File: src/rtl/mult_feeder.sv
// mult_feeder: operand FIFO and sequencer in front of a signed shift-add multiplier.
// Optional watchdog on the WAIT state is enabled by defining MULT_FEEDER_TIMEOUT_EN.
module mult_feeder #(
  parameter int W     = 8,
  parameter int DEPTH = 4,
  parameter int TMO   = 64
) (
  input  logic           clk,
  input  logic           reset,
  input  logic           in_valid,
  output logic           in_ready,
  input  logic [W-1:0]   in_A,
  input  logic [W-1:0]   in_B,
  output logic           mult_start,
  output logic [W-1:0]   mult_A,
  output logic [W-1:0]   mult_B,
  input  logic           mult_done,
  input  logic [2*W-1:0] mult_out,
  output logic           res_valid,
  input  logic           res_ready,
  output logic [2*W-1:0] res_data,
  output logic           err
);

  localparam int AW = $clog2(DEPTH);
  localparam int CW = AW + 1;

  typedef enum logic [1:0] {
    S_IDLE,
    S_ISSUE,
    S_WAIT,
    S_HOLD
  } state_t;

  state_t           r_state;
  state_t           w_next;

  logic [W-1:0]     r_mem_a [DEPTH];
  logic [W-1:0]     r_mem_b [DEPTH];
  logic [AW-1:0]    r_wr_ptr;
  logic [AW-1:0]    r_rd_ptr;
  logic [CW-1:0]    r_count;
  logic [W-1:0]     r_mult_a;
  logic [W-1:0]     r_mult_b;
  logic [2*W-1:0]   r_res_data;

  logic             w_push;
  logic             w_pop;
  logic             w_not_empty;
  logic             w_timeout;

  // in_ready looks at the count only, so a full FIFO never accepts a push-through.
  assign in_ready    = (r_count < CW'(DEPTH));
  assign w_not_empty = (r_count != '0);
  assign w_push      = in_valid && in_ready;
  assign w_pop       = w_not_empty &&
                       ((r_state == S_IDLE) || ((r_state == S_HOLD) && res_ready));

  // NOTE: FIFO storage has no reset; the pointers and count alone define what is valid.
  always_ff @(posedge clk) begin
    if (w_push) begin
      r_mem_a[r_wr_ptr] <= in_A;
      r_mem_b[r_wr_ptr] <= in_B;
    end
  end

  always_ff @(posedge clk) begin
    if (reset) begin
      r_wr_ptr <= '0;
      r_rd_ptr <= '0;
      r_count  <= '0;
    end else begin
      if (w_push) r_wr_ptr <= r_wr_ptr + AW'(1);
      if (w_pop)  r_rd_ptr <= r_rd_ptr + AW'(1);
      case ({w_push, w_pop})
        2'b10:   r_count <= r_count + CW'(1);
        2'b01:   r_count <= r_count - CW'(1);
        default: r_count <= r_count;
      endcase
    end
  end

  // Operands are loaded on the pop edge and held untouched until the next pop.
  always_ff @(posedge clk) begin
    if (reset) begin
      r_mult_a   <= '0;
      r_mult_b   <= '0;
      r_res_data <= '0;
    end else begin
      if (w_pop) begin
        r_mult_a <= r_mem_a[r_rd_ptr];
        r_mult_b <= r_mem_b[r_rd_ptr];
      end
      if ((r_state == S_WAIT) && mult_done) r_res_data <= mult_out;
    end
  end

  always_ff @(posedge clk) begin
    if (reset) r_state <= S_IDLE;
    else       r_state <= w_next;
  end

  // NOTE: every comb output gets a default first so no path can infer a latch.
  // WAIT is only entered one cycle after ISSUE, which masks a done level left from the last op.
  always_comb begin
    w_next = r_state;
    case (r_state)
      S_IDLE:  if (w_not_empty) w_next = S_ISSUE;
      S_ISSUE: w_next = S_WAIT;
      S_WAIT: begin
        if (mult_done)      w_next = S_HOLD;
        else if (w_timeout) w_next = S_IDLE;
      end
      S_HOLD: begin
        if (res_ready) w_next = w_not_empty ? S_ISSUE : S_IDLE;
      end
      default: w_next = S_IDLE;
    endcase
  end

  always_comb begin
    mult_start = 1'b0;
    res_valid  = 1'b0;
    case (r_state)
      S_ISSUE: mult_start = 1'b1;
      S_HOLD:  res_valid  = 1'b1;
      default: ;
    endcase
  end

  assign mult_A   = r_mult_a;
  assign mult_B   = r_mult_b;
  assign res_data = r_res_data;

`ifdef MULT_FEEDER_TIMEOUT_EN
  localparam int TW = $clog2(TMO + 1);

  logic [TW-1:0] r_tmo_cnt;
  logic          r_err;

  // Counter holds 0 on the first WAIT cycle; err lands on the edge it would reach TMO.
  assign w_timeout = (r_state == S_WAIT) && !mult_done && (r_tmo_cnt == TW'(TMO - 1));

  always_ff @(posedge clk) begin
    if (reset) begin
      r_tmo_cnt <= '0;
      r_err     <= 1'b0;
    end else begin
      r_err <= w_timeout;
      if (r_state == S_ISSUE)     r_tmo_cnt <= '0;
      else if (r_state == S_WAIT) r_tmo_cnt <= r_tmo_cnt + TW'(1);
    end
  end

  assign err = r_err;
`else
  assign w_timeout = 1'b0;
  assign err       = 1'b0;
`endif

endmodule

File: config.mk
export PLATFORM = asap7
export DESIGN_NAME = mult_feeder
export DESIGN_NICKNAME = d
export VERILOG_FILES = /design/src/rtl/mult_feeder.sv
export SDC_FILE = /design/constraint.sdc
export NUM_CORES = 1
export LEC_CHECK = 0
export BUFFER_PORTS_ARGS = -buffer_cell BUFx2_ASAP7_75t_R
export CELL_PAD_IN_SITES_DETAIL_PLACEMENT = 0
export CELL_PAD_IN_SITES_GLOBAL_PLACEMENT = 2
export CORE_AREA = 1 1 15.3 15.5
export CORNER = WC
export CTS_BUF_LIST = BUFx8_ASAP7_75t_R
export CTS_CLUSTER_SIZE = 16
export DETAILED_ROUTE_END_ITERATION = 6
export DIE_AREA = 0 0 16.3 16.5
export PLACE_DENSITY = 0.76
export SYNTH_ARGS = -nofsm -noshare
export SYNTH_HDL_FRONTEND = slang
export SYNTH_SLANG_ARGS = --single-unit
File: constraint.sdc
# times in ps, capacitances in fF
create_clock -name clk -period 446 [get_ports clk]
set_input_delay 22.3 -clock clk [delete_from_list [all_inputs] [get_ports clk]]
set_output_delay 22.3 -clock clk [all_outputs]
set_load 3 [all_outputs]
=== Yosys cells after proc, flatten, opt, wreduce, memory -nomap -nowiden ===
Memories as Yosys holds them, arrays and structs flattened. A register that Yosys moved wholly into a read port is not among the register bits.
Index checks and enable logic that the tools add are counted.

* Eq/ne operators: 8
* Order comparisons: 1
* $add $sub $neg: 4
* Mux-type cells: 10
* Reduce and logical (&&, ||, !) cells: 9

{| class="wikitable"
|+ Operator list
! operator !! number
|-
| one-hot mux 2 bit (4 select lines) || 1
|-
| equality test 2 bit, second input constant || 3
|-
| 2-to-1 mux 2 bit || 3
|-
| inequality test 2 bit, second input constant || 3
|-
| one-hot mux 3 bit (2 select lines) || 1
|-
| 2-to-1 mux 1 bit || 5
|-
| adder 2 x 1 -> 2 bit, second input constant || 2
|-
| equality test 2 x 1 -> 1 bit, second input constant || 2
|-
| logical AND 1 bit || 4
|-
| adder 3 x 1 -> 3 bit, second input constant || 1
|-
| < comparator 3 bit, second input constant || 1
|-
| AND reduction 3 bit || 1
|-
| nonzero test 3 bit || 1
|-
| subtractor 3 x 1 -> 3 bit, second input constant || 1
|-
| zero test 2 bit || 1
|-
| nonzero test 2 bit || 1
|-
| logical OR 1 bit || 1
|}

* Output and inout port bits: 36
* Input bits: 37
* Memories kept: 2
* Memory bits (writable): 64
* Logic and storage cells: 39
* Register bits after elaboration: 25

{| class="wikitable"
|+ Memories
! memory !! depth !! width !! rd ports !! clocked after memory_dff !! wr ports !! line !! source
|-
| r_mem_a || 4 || 8 || 1 || 1 || 1 || 38 || <nowiki>logic [W-1:0] r_mem_a [DEPTH];</nowiki>
|-
| r_mem_b || 4 || 8 || 1 || 1 || 1 || 39 || <nowiki>logic [W-1:0] r_mem_b [DEPTH];</nowiki>
|}

=== Depth between registers and ports, before layout ===
Gate-level depths: netlist (run 1).

* Depth in word-level cells: 6
* Gate-level depth with buffers: 7
* Mapped depth without buffers: 4

=== Worst setup path after synthesis (run 1) ===
No wires, ideal clock.

* Kind: reg2reg
* Start: reg r_count[2]
* End: mem r_mem_a[3][0]
* Arrival time: 368.8 ps
* Cell stages (with the launch flop): 7
* Buffers on the path: 2
* Data required time: 417.7 ps
* Clock period less this slack: 397.1 ps
* Slack: 48.9 ps
* Library setup time: 28.3 ps
* Cells stage by stage: DFFHQNx1 NAND2x1 OR3x1 BUFx2 BUFx3 NAND2x1 OA21x2

* Word-level cells in the longest chain between the ends: 4

{| class="wikitable"
|+ Ends and longest elaborated chain
! element !! line !! source
|-
| start: declaration || 42 || <nowiki>logic [CW-1:0] r_count;</nowiki>
|-
| start signal: assignment || 76 || <nowiki>2'b10: r_count <= r_count + CW'(1);</nowiki>
|-
| start signal: assignment || 77 || <nowiki>2'b01: r_count <= r_count - CW'(1);</nowiki>
|-
| start signal: assignment || 78 || <nowiki>default: r_count <= r_count;</nowiki>
|-
| < comparator 3 bit || 53 || <nowiki>assign in_ready = (r_count < CW'(DEPTH));</nowiki>
|-
| logical AND 1 bit || 55 || <nowiki>assign w_push = in_valid && in_ready;</nowiki>
|-
| 2-to-1 mux 1 bit || 61 || <nowiki>if (w_push) begin</nowiki>
|-
| 2-to-1 mux 1 bit (not written as such) || 62 || <nowiki>r_mem_a[r_wr_ptr] <= in_A;</nowiki>
|-
| end: declaration || 38 ||
|}

No other way between the ends.

=== Worst setup path in the final report (run 1) ===
* Start: reg r_count[2]
* End: mem r_mem_a[3][5]

The elaborated chain is that of the path after synthesis.

==> results of run 1 <==
## tightest hold or removal path: stages
cell and delay (ps):
BUFx2 19, BUFx2 30, OR4x1 24, INVx1 10
## final cells by class
type | instances | share of cell area
clock inverters | 4 | 0.00319
flip-flops and latches | 105 | 0.394
inverters | 78 | 0.0441
repair buffers | 120 | 0.117
clock buffers | 11 | 0.0247
multi-input cells | 299 | 0.377
well taps | 106 | 0.0397
tie cells | 1 | 0.000562
## logic make-up after synthesis
group / after synthesis
and+or+nand+nor: 156
buffers and inverters: 145
AOI/OAI and AO/OA: 141
DFF: 105
xor gates and xnor gates: 2
other: 1
## flip-flops by register name (all words and copies together), names as in the netlist
register	count
r_mem_a	32
r_mem_b	32
res_data	16
mult_A	8
mult_B	8
r_count	3
r_rd_ptr	2
r_state	2
r_wr_ptr	2
## final timing paths
kind,to,slack [ps]
worst max-delay path,r_mem_a[3][5]$_DFFE_PP_,51
worst min-delay path,r_state[0]$_SDFFE_PP0P_,4
worst max register to register,r_mem_a[3][5]$_DFFE_PP_,51
worst min register to register,r_mem_a[3][3]$_DFFE_PP_,98
## layout by cell type (no fill, tap or decap), types with 2 or more instances in the layout
cell	count
BUFx3	6
INVx1	79
AND3x1	5
AND4x1	2
BUFx5	2
OA21x2	38
AND2x2	5
NAND2x1	84
AND5x1	2
OA211x2	64
BUFx6f	2
BUFx2	110
BUFx8	11
OR4x1	19
NOR2x1	32
OR3x1	5
AO21x1	35
DFFHQNx2	2
AOI21x1	2
DFFHQNx1	103
## power breakdown
part	total, mW	internal (mW)	switching, mW
Sequential	0.407	0.355	0.0512
Clock	0.137	0.0678	0.0696
Combinational	0.370	0.195	0.175
Total	0.915	0.618	0.296
## stage by stage
step	std cells	setup slack (ps)	total power, mW	utilization
2_1_floorplan	550	48.9	0.777	-
3_3_place_gp	675	60.5	0.781	0.358
3_5_place_dp	675	54.0	0.782	0.358
4_1_cts	724	52.4	0.921	0.381
5_1_grt	724	36.0	0.950	0.381
6_report	724	51.3	0.915	0.381
## per-layer routing
| metal | share of wire | up-vias | track usage |
|---|---|---|---|
| M1 | - | 1897 | - |
| M6 | 0 | 0 | 0 |
| M4 | 0.075 | 37 | 0.0171 |
| M7 | 0 | - | 0 |
| M2 | 0.48 | 2417 | 0.152 |
| M3 | 0.41 | 192 | 0.102 |
| M5 | 0.030 | 0 | 0.0195 |
==> flow_metrics.env, run 1 <==
export IMPL_tightest_slew_ps=160
export IMPL_initial_core_util=0.344
export IMPL_htree_levels=3
export IMPL_holdWs_ps=4.24
export IMPL_synth_area_um2=70.1
export IMPL_area_growth_pct=10.9
export IMPL_min_from="reset"
export IMPL_crit_type="register to register"
export IMPL_netlist_top_cells_area="DFFHQNx1 44%, OA211x2 11%, NAND2x1 10%, OA21x2 5.5%, INVx1 4.8%"
export IMPL_finalSetupViolCount=0
export IMPL_synthSimpleGateAreaFrac=0.202
export IMPL_ff2ff_path_depth=5
export IMPL_hold_depth=4
export IMPL_die_area_um2=269
export IMPL_synthXorXnorAreaFrac=0.00457
export IMPL_status="finished, final reports clean"
export IMPL_ys_seq_elements=105
export IMPL_io_buffers=71
export IMPL_antennaDiodeCount=0
export IMPL_finalSetupTns_ps=0
export IMPL_synth_ff_type="DFFHQNx1"
export IMPL_cts_resized=0
export IMPL_synth_most_common_cell="DFFHQNx1"
export IMPL_max_stage_delay_ps=115
export IMPL_postCtsSetupRepairBufs=0
export IMPL_required_ps=505
export IMPL_power_density_nw_per_um2=11800
export IMPL_crit_fanout=16
export IMPL_route_vias_total=4543
export IMPL_vdd_ir_drop_worst_mv=2.63
export IMPL_synth_top_area_cell="DFFHQNx1"
export IMPL_total_leakage_power_nw=908
export IMPL_m3_length_um=533
export IMPL_pin_count=73
export IMPL_layout_nets=651
export IMPL_fillers=983
export IMPL_gp_congestion=0.516
export IMPL_multi_input_area_um2=29.3
export IMPL_cts_tree="built"
export IMPL_placedInstanceArea_um2=73.1
export IMPL_die_w_um=16.3
export IMPL_syn_avg_cell_area_um2=0.127
export IMPL_wl_m4_um=96
export IMPL_async_flop_share=0
export IMPL_rsz0062_at_grt="no"
export IMPL_arrival_ps=454
export IMPL_r2r_start="r_count[2]$_SDFFE_PP0P_"
export IMPL_regArea_um2=30.6
export IMPL_fin_area_um2=77.8
export IMPL_slowest_stage="DFFHQNx1"
export IMPL_synth_comb_area_leader="compound AO/OA/AOI/OAI gates"
export IMPL_rows=53
export IMPL_grt_pass1_vias=4048
export IMPL_path_buf_inv=1
export IMPL_cts_hold_buf=34
export IMPL_cp_startpoint="r_count[2]$_SDFFE_PP0P_"
export IMPL_synth_top_area_frac=0.437
export IMPL_worstSetupStartpointType="register"
export IMPL_cp_end_kind="register"
export IMPL_path_cells="NAND2x1 -> OR3x1 -> BUFx6f -> NAND2x1 -> OA21x2"
export IMPL_finClkSkew_ps=5.42
export IMPL_syn_num_nets=587
export IMPL_core_area_um2=204
export IMPL_first_iter_violations=79
export IMPL_hold_viol=0
export IMPL_clock_latency_ps=79
export IMPL_track_usage=0.0590
export IMPL_min_period_ps=395
export IMPL_crit_cells=5
export IMPL_relSlewSlack=0.499
export IMPL_drc=0
export IMPL_fmax_ghz=2.53
export IMPL_clk_pin_slew_ps=28
export IMPL_drv_cap=0
export IMPL_numCtsBuffers=9
export IMPL_fin_crit_sh=0.885
export IMPL_dp_hpwl_um=909
export IMPL_synth_compound_area_frac=0.212
export IMPL_slew_viol_final=0
export IMPL_synth_cells_most_frequent="105 x DFFHQNx1, 84 x NAND2x1, 77 x INVx1"
export IMPL_drive_gt1_frac=0.400
export IMPL_cts_sinks=105
export IMPL_globalRouteOverflowTotal=0
export IMPL_die_h_um=16.5
export IMPL_wl_per_cell_um=1.78
export IMPL_syn_inst=550
export IMPL_wl_m2_um=620
export IMPL_synth_distinct_cells=27
export IMPL_grt_first_pass_wirelength_um=2020
export IMPL_synth_fa_ha_area_frac=0
export IMPL_grt_max_degree=33
export IMPL_cts_max_path_buffers=2
export IMPL_path_common_cell="NAND2x1"
export IMPL_synth_warnings=1
export IMPL_drtPass1Iterations=4
export IMPL_crit_family="simple AND/OR/NAND/NOR gates"
export IMPL_avgViaCountPerCell=6.27
export IMPL_hold_class="input pin to register"
export IMPL_routed_wl_um=1290
export IMPL_cts_root_buf="BUFx8"
export IMPL_seq_area_frac_synth=0.437
export IMPL_postRouteAntennaNets=0
(Power assumes the default switching activity.)
==> run 2: changes to the inputs <==
Settings changed: CTS_CLUSTER_SIZE 16 to 30, GPL_TIMING_DRIVEN from default to 1.
Clock period 446 ps to 510 ps, I/O delays scaled along.
==> flow_metrics.env, run 2 (synthesis results as in run 1) <==
export IMPL_status="finished, final reports clean"
export IMPL_finalSetupViolCount=0
export IMPL_grt_busiest_layer="M2"
export IMPL_fin_crit_sh=0.840
export IMPL_min_period_ps=429
export IMPL_postRouteAntennaNets=0
export IMPL_tightest_slew_ps=252
export IMPL_cts_hold_buf=34
export IMPL_finalSetupTns_ps=0
export IMPL_clk_pin_slew_ps=31
export IMPL_final_common_cell="BUFx2"
export IMPL_drv_cap=0
export IMPL_grt_first_pass_wirelength_um=2040
export IMPL_crit_type="register to register"
export IMPL_postCtsSetupRepairBufs=0
export IMPL_path_buf_inv=0
export IMPL_fillers=982
export IMPL_crit_family="simple AND/OR/NAND/NOR gates"
export IMPL_vdd_ir_drop_worst_mv=1.95
export IMPL_wl_per_cell_um=1.77
export IMPL_rsz0062_at_grt="no"
export IMPL_clock_latency_ps=81
export IMPL_worstSetupStartpointType="register"
export IMPL_cp_end_kind="register"
export IMPL_grt_pass1_vias=4196
export IMPL_max_stage_delay_ps=118
export IMPL_die_area_um2=269
export IMPL_routed_wl_um=1280
export IMPL_grt_util_m2=0.142
export IMPL_hold_class="input pin to register"
export IMPL_core_area_um2=204
export IMPL_regArea_um2=30.6
export IMPL_finClkSkew_ps=6.30
export IMPL_cts_max_path_buffers=2
export IMPL_total_leakage_power_nw=897
export IMPL_dp_hpwl_um=877
export IMPL_drtPass1Iterations=3
export IMPL_utilization=0.379
export IMPL_cts_resized=0
export IMPL_power_density_nw_per_um2=10300
export IMPL_pin_count=73
export IMPL_htree_levels=3
export IMPL_track_usage=0.0592
export IMPL_cts_tree="built"
export IMPL_slew_viol_final=0
export IMPL_grt_util_m3=0.110
export IMPL_most_common_layout_cells="109 x BUFx2, 103 x DFFHQNx1, 84 x NAND2x1"
export IMPL_required_ps=572
export IMPL_io_buffers=71
export IMPL_relSlewSlack=0.211
export IMPL_fmax_ghz=2.33
export IMPL_grt_max_degree=35
export IMPL_die_w_um=16.3
export IMPL_initial_core_util=0.344
export IMPL_layout_nets=647
export IMPL_drive_gt1_frac=0.400
export IMPL_gr_usage_m4=0.0169
export IMPL_globalRouteOverflowTotal=0
export IMPL_route_vias_total=4504
export IMPL_worst_slack_ps=81.5
export IMPL_first_iter_violations=87
export IMPL_crit_fanout=22
export IMPL_rows=53
export IMPL_hold_viol=0
export IMPL_gp_congestion=0.511
export IMPL_path_cells="AND2x2 -> AOI21x1 -> OR4x1 -> AND5x1"
export IMPL_numCtsBuffers=9
export IMPL_post_place_ws_ps=78.5
export IMPL_cts_sinks=105
export IMPL_antennaDiodeCount=0
export IMPL_area_growth_pct=10.3
export IMPL_die_h_um=16.5
export IMPL_arrival_ps=491
export IMPL_multi_input_area_um2=29.3
export IMPL_slowest_stage="AOI21x1"
export IMPL_avgViaCountPerCell=6.25
export IMPL_cts_root_buf="BUFx8"
export IMPL_drc=0
==> run 2: path summary, 6_finish.rpt <==
kind,startpoint,end,slack [ps],cells after the start
setup / recovery,r_state[1]$_SDFFE_PP0P_,r_count[1]$_SDFFE_PP0P_,81,4
hold / removal,reset,r_state[0]$_SDFFE_PP0P_,5,4
setup reg to reg,r_state[1]$_SDFFE_PP0P_,r_count[1]$_SDFFE_PP0P_,81,4
hold reg to reg,r_mem_b[3][4]$_DFFE_PP_,r_mem_b[3][4]$_DFFE_PP_,97,2
==> run 2: final cells by class <==
type                    instances  area share
well taps                     106      0.0400
clock buffers                   9      0.0204
repair buffers                116       0.112
multi-input cells             299       0.379
flip-flops and latches        105       0.396
clock inverters                 7     0.00716
inverters                      78      0.0443
tie cells                       1    0.000566
==> run 2: worst reg2reg max path, stage by stage (launching register included) <==
cell and delay [ps]:
DFFHQNx1 112, AND2x2 55, AOI21x1 118, OR4x1 65
AND5x1 61
==> run 2: layer usage <==
metal	wire (µm)	share of wire	vias up
M6	0	0	0
M4	99	0.078	37
M2	576	0.45	2400
M1	-	-	1890
M5	39	0.031	0
M3	561	0.44	177
M7	0	0	-
==> run 2: power breakdown <==
group	total, mW	switching (mW)	leakage, nW	internal (mW)
clock network	0.119	0.0669	38.2	0.0520
logic	0.321	0.150	544	0.170
registers	0.358	0.0472	314	0.311
==> run 2: stage by stage <==
step	instances	hold WS [ps]	area [µm²]	total power [mW]
5_1_grt	721	4.46	77.3	0.830
3_3_place_gp	671	54.0	72.7	0.682
4_1_cts	721	5.48	77.3	0.804
2_1_floorplan	550	16.8	70.1	0.680
6_report	721	5.31	77.3	0.798
3_5_place_dp	671	55.2	72.7	0.685
==> run 3: changes to the inputs <==
Settings changed: PLACE_DENSITY 0.76 to 0.79.
Clock period 510 ps to 370 ps, I/O delays scaled along.
==> flow_metrics.env, run 3 (synthesis results as in run 1) <==
export IMPL_cts_tree="built"
export IMPL_die_area_um2=269
export IMPL_antennaDiodeCount=0
export IMPL_io_buffers=71
export IMPL_area_growth_pct=12.9
export IMPL_rsz0062_at_grt="no"
export IMPL_clk_pin_slew_ps=29
export IMPL_track_usage=0.0622
export IMPL_p_switching_uw=367
export IMPL_numCtsBuffers=9
export IMPL_core_area_um2=204
export IMPL_clkPwrFrac=0.147
export IMPL_grt_pass1_vias=4332
export IMPL_dp_hpwl_um=941
export IMPL_hold_viol=0
export IMPL_cts_root_buf="BUFx8"
export IMPL_layout_nets=662
export IMPL_crit_type="register to register"
export IMPL_dp_cells=684
export IMPL_cp_end_kind="register"
export IMPL_final_cell_count_no_fill=736
export IMPL_utilization=0.388
export IMPL_clock_latency_ps=79
export IMPL_drc=0
export IMPL_fmax_ghz=2.79
export IMPL_fin_area_um2=79.2
export IMPL_arrival_ps=431
export IMPL_drtPass1Iterations=4
export IMPL_drive_gt1_frac=0.417
export IMPL_relSlewSlack=0.663
export IMPL_p_comb_frac=0.417
export IMPL_power_density_nw_per_um2=14100
export IMPL_routed_wl_um=1350
export IMPL_postCtsSetupRepairBufs=0
export IMPL_initial_core_util=0.344
export IMPL_vdd_ir_drop_worst_mv=3.56
export IMPL_worstSetupStartpointType="register"
export IMPL_wl_per_cell_um=1.83
export IMPL_pwr_share_seq=0.436
export IMPL_total_leakage_power_nw=939
export IMPL_avgViaCountPerCell=6.33
export IMPL_finalSetupViolCount=0
export IMPL_route_vias_total=4659
export IMPL_pin_count=73
export IMPL_placedInstanceArea_um2=74.3
export IMPL_internal_power_uw=752
export IMPL_worst_slack_ps=11.6
export IMPL_grt_max_degree=33
export IMPL_status="finished, final reports clean"
export IMPL_cts_sinks=105
export IMPL_min_period_ps=358
export IMPL_postRouteAntennaNets=0
export IMPL_finClkSkew_ps=5.33
export IMPL_first_iter_violations=131
export IMPL_crit_fanout=20
export IMPL_holdWs_ps=2.99
export IMPL_tightest_slew_ps=108
export IMPL_required_ps=443
export IMPL_hold_class="input pin to register"
export IMPL_gp_congestion=0.541
export IMPL_swShare=0.328
export IMPL_post_place_ws_ps=14.6
export IMPL_finalPower_mw=1.12
export IMPL_die_h_um=16.5
export IMPL_fillers=1012
export IMPL_grt_first_pass_wirelength_um=2140
export IMPL_final_common_cell="BUFx2"
export IMPL_drv_cap=0
export IMPL_slew_viol_final=0
export IMPL_globalRouteOverflowTotal=0
export IMPL_cts_max_path_buffers=2
export IMPL_htree_levels=3
export IMPL_most_common_layout_cells="115 x BUFx2, 102 x DFFHQNx1, 83 x NAND2x1"
export IMPL_die_w_um=16.3
export IMPL_rows=53
export IMPL_fin_crit_sh=0.969
export IMPL_finalSetupTns_ps=0
==> run 3: cell count changes in the layout (fill, tap and decap cells not counted), moves of 2 or more <==
cell	delta
BUFx2	+6
BUFx5	-2
BUFx6f	+9
INVx2	+2
INVx3	-2
==> run 3: area by class of cell <==
class | count | area, µm² | share of cell area
Tap cell | 106 | 3.09 | 0.0390
Clock buffer | 10 | 1.75 | 0.0221
Clock inverter | 6 | 0.408 | 0.00516
Multi-Input combinational cell | 299 | 29.4 | 0.371
Sequential cell | 105 | 30.7 | 0.387
Inverter | 78 | 3.44 | 0.0435
Tie cell | 1 | 0.0437 | 0.000552
Timing Repair Buffer | 131 | 10.4 | 0.131
==> run 3: what timing repair did <==
item,4_1_cts,5_1_grt
setup endpoints to repair,0,3
gates resized for setup,0,2
hold endpoints to repair,84,1
hold buffers,35,1
==> run 3: worst paths after layout <==
kind | slack [ps] | from | cells after the start | endpoint
setup / recovery | 12 | r_state[1]$_SDFFE_PP0P_ | 5 | mult_A[7]$_SDFFE_PP0P_
hold / removal | 3 | in_A[2] | 3 | r_mem_a[0][2]$_DFFE_PP_
setup reg to reg | 12 | r_state[1]$_SDFFE_PP0P_ | 5 | mult_A[7]$_SDFFE_PP0P_
hold reg to reg | 97 | r_mem_b[3][2]$_DFFE_PP_ | 2 | r_mem_b[3][2]$_DFFE_PP_
==> run 3: per-layer routing <==
metal / global-route usage / up-vias / routed length (µm)
M4: 0.0202 / 46 / 105
M7: 0 / - / 0
M6: 0 / 0 / 0
M1: - / 1920 / -
M3: 0.119 / 199 / 602
M2: 0.149 / 2494 / 601
M5: 0.0162 / 0 / 35
==> run 3: worst max-delay path: stages (launching register included) <==
cell	delay [ps]
DFFHQNx1	111
AND2x2	47
AOI21x1	23
BUFx6f	45
OR4x1	65
OA211x2	57
==> run 3: power by group through the flow <==
| stage | registers (mW) | logic (mW) | clock network, mW |
|---|---|---|---|
| 3_5_place_dp | 0.499 | 0.462 | 0 |
| 6_report | 0.488 | 0.467 | 0.165 |
| 2_1_floorplan | 0.495 | 0.442 | 0 |
| 4_1_cts | 0.489 | 0.470 | 0.167 |
| 5_1_grt | 0.494 | 0.494 | 0.175 |
| 3_3_place_gp | 0.498 | 0.460 | 0 |
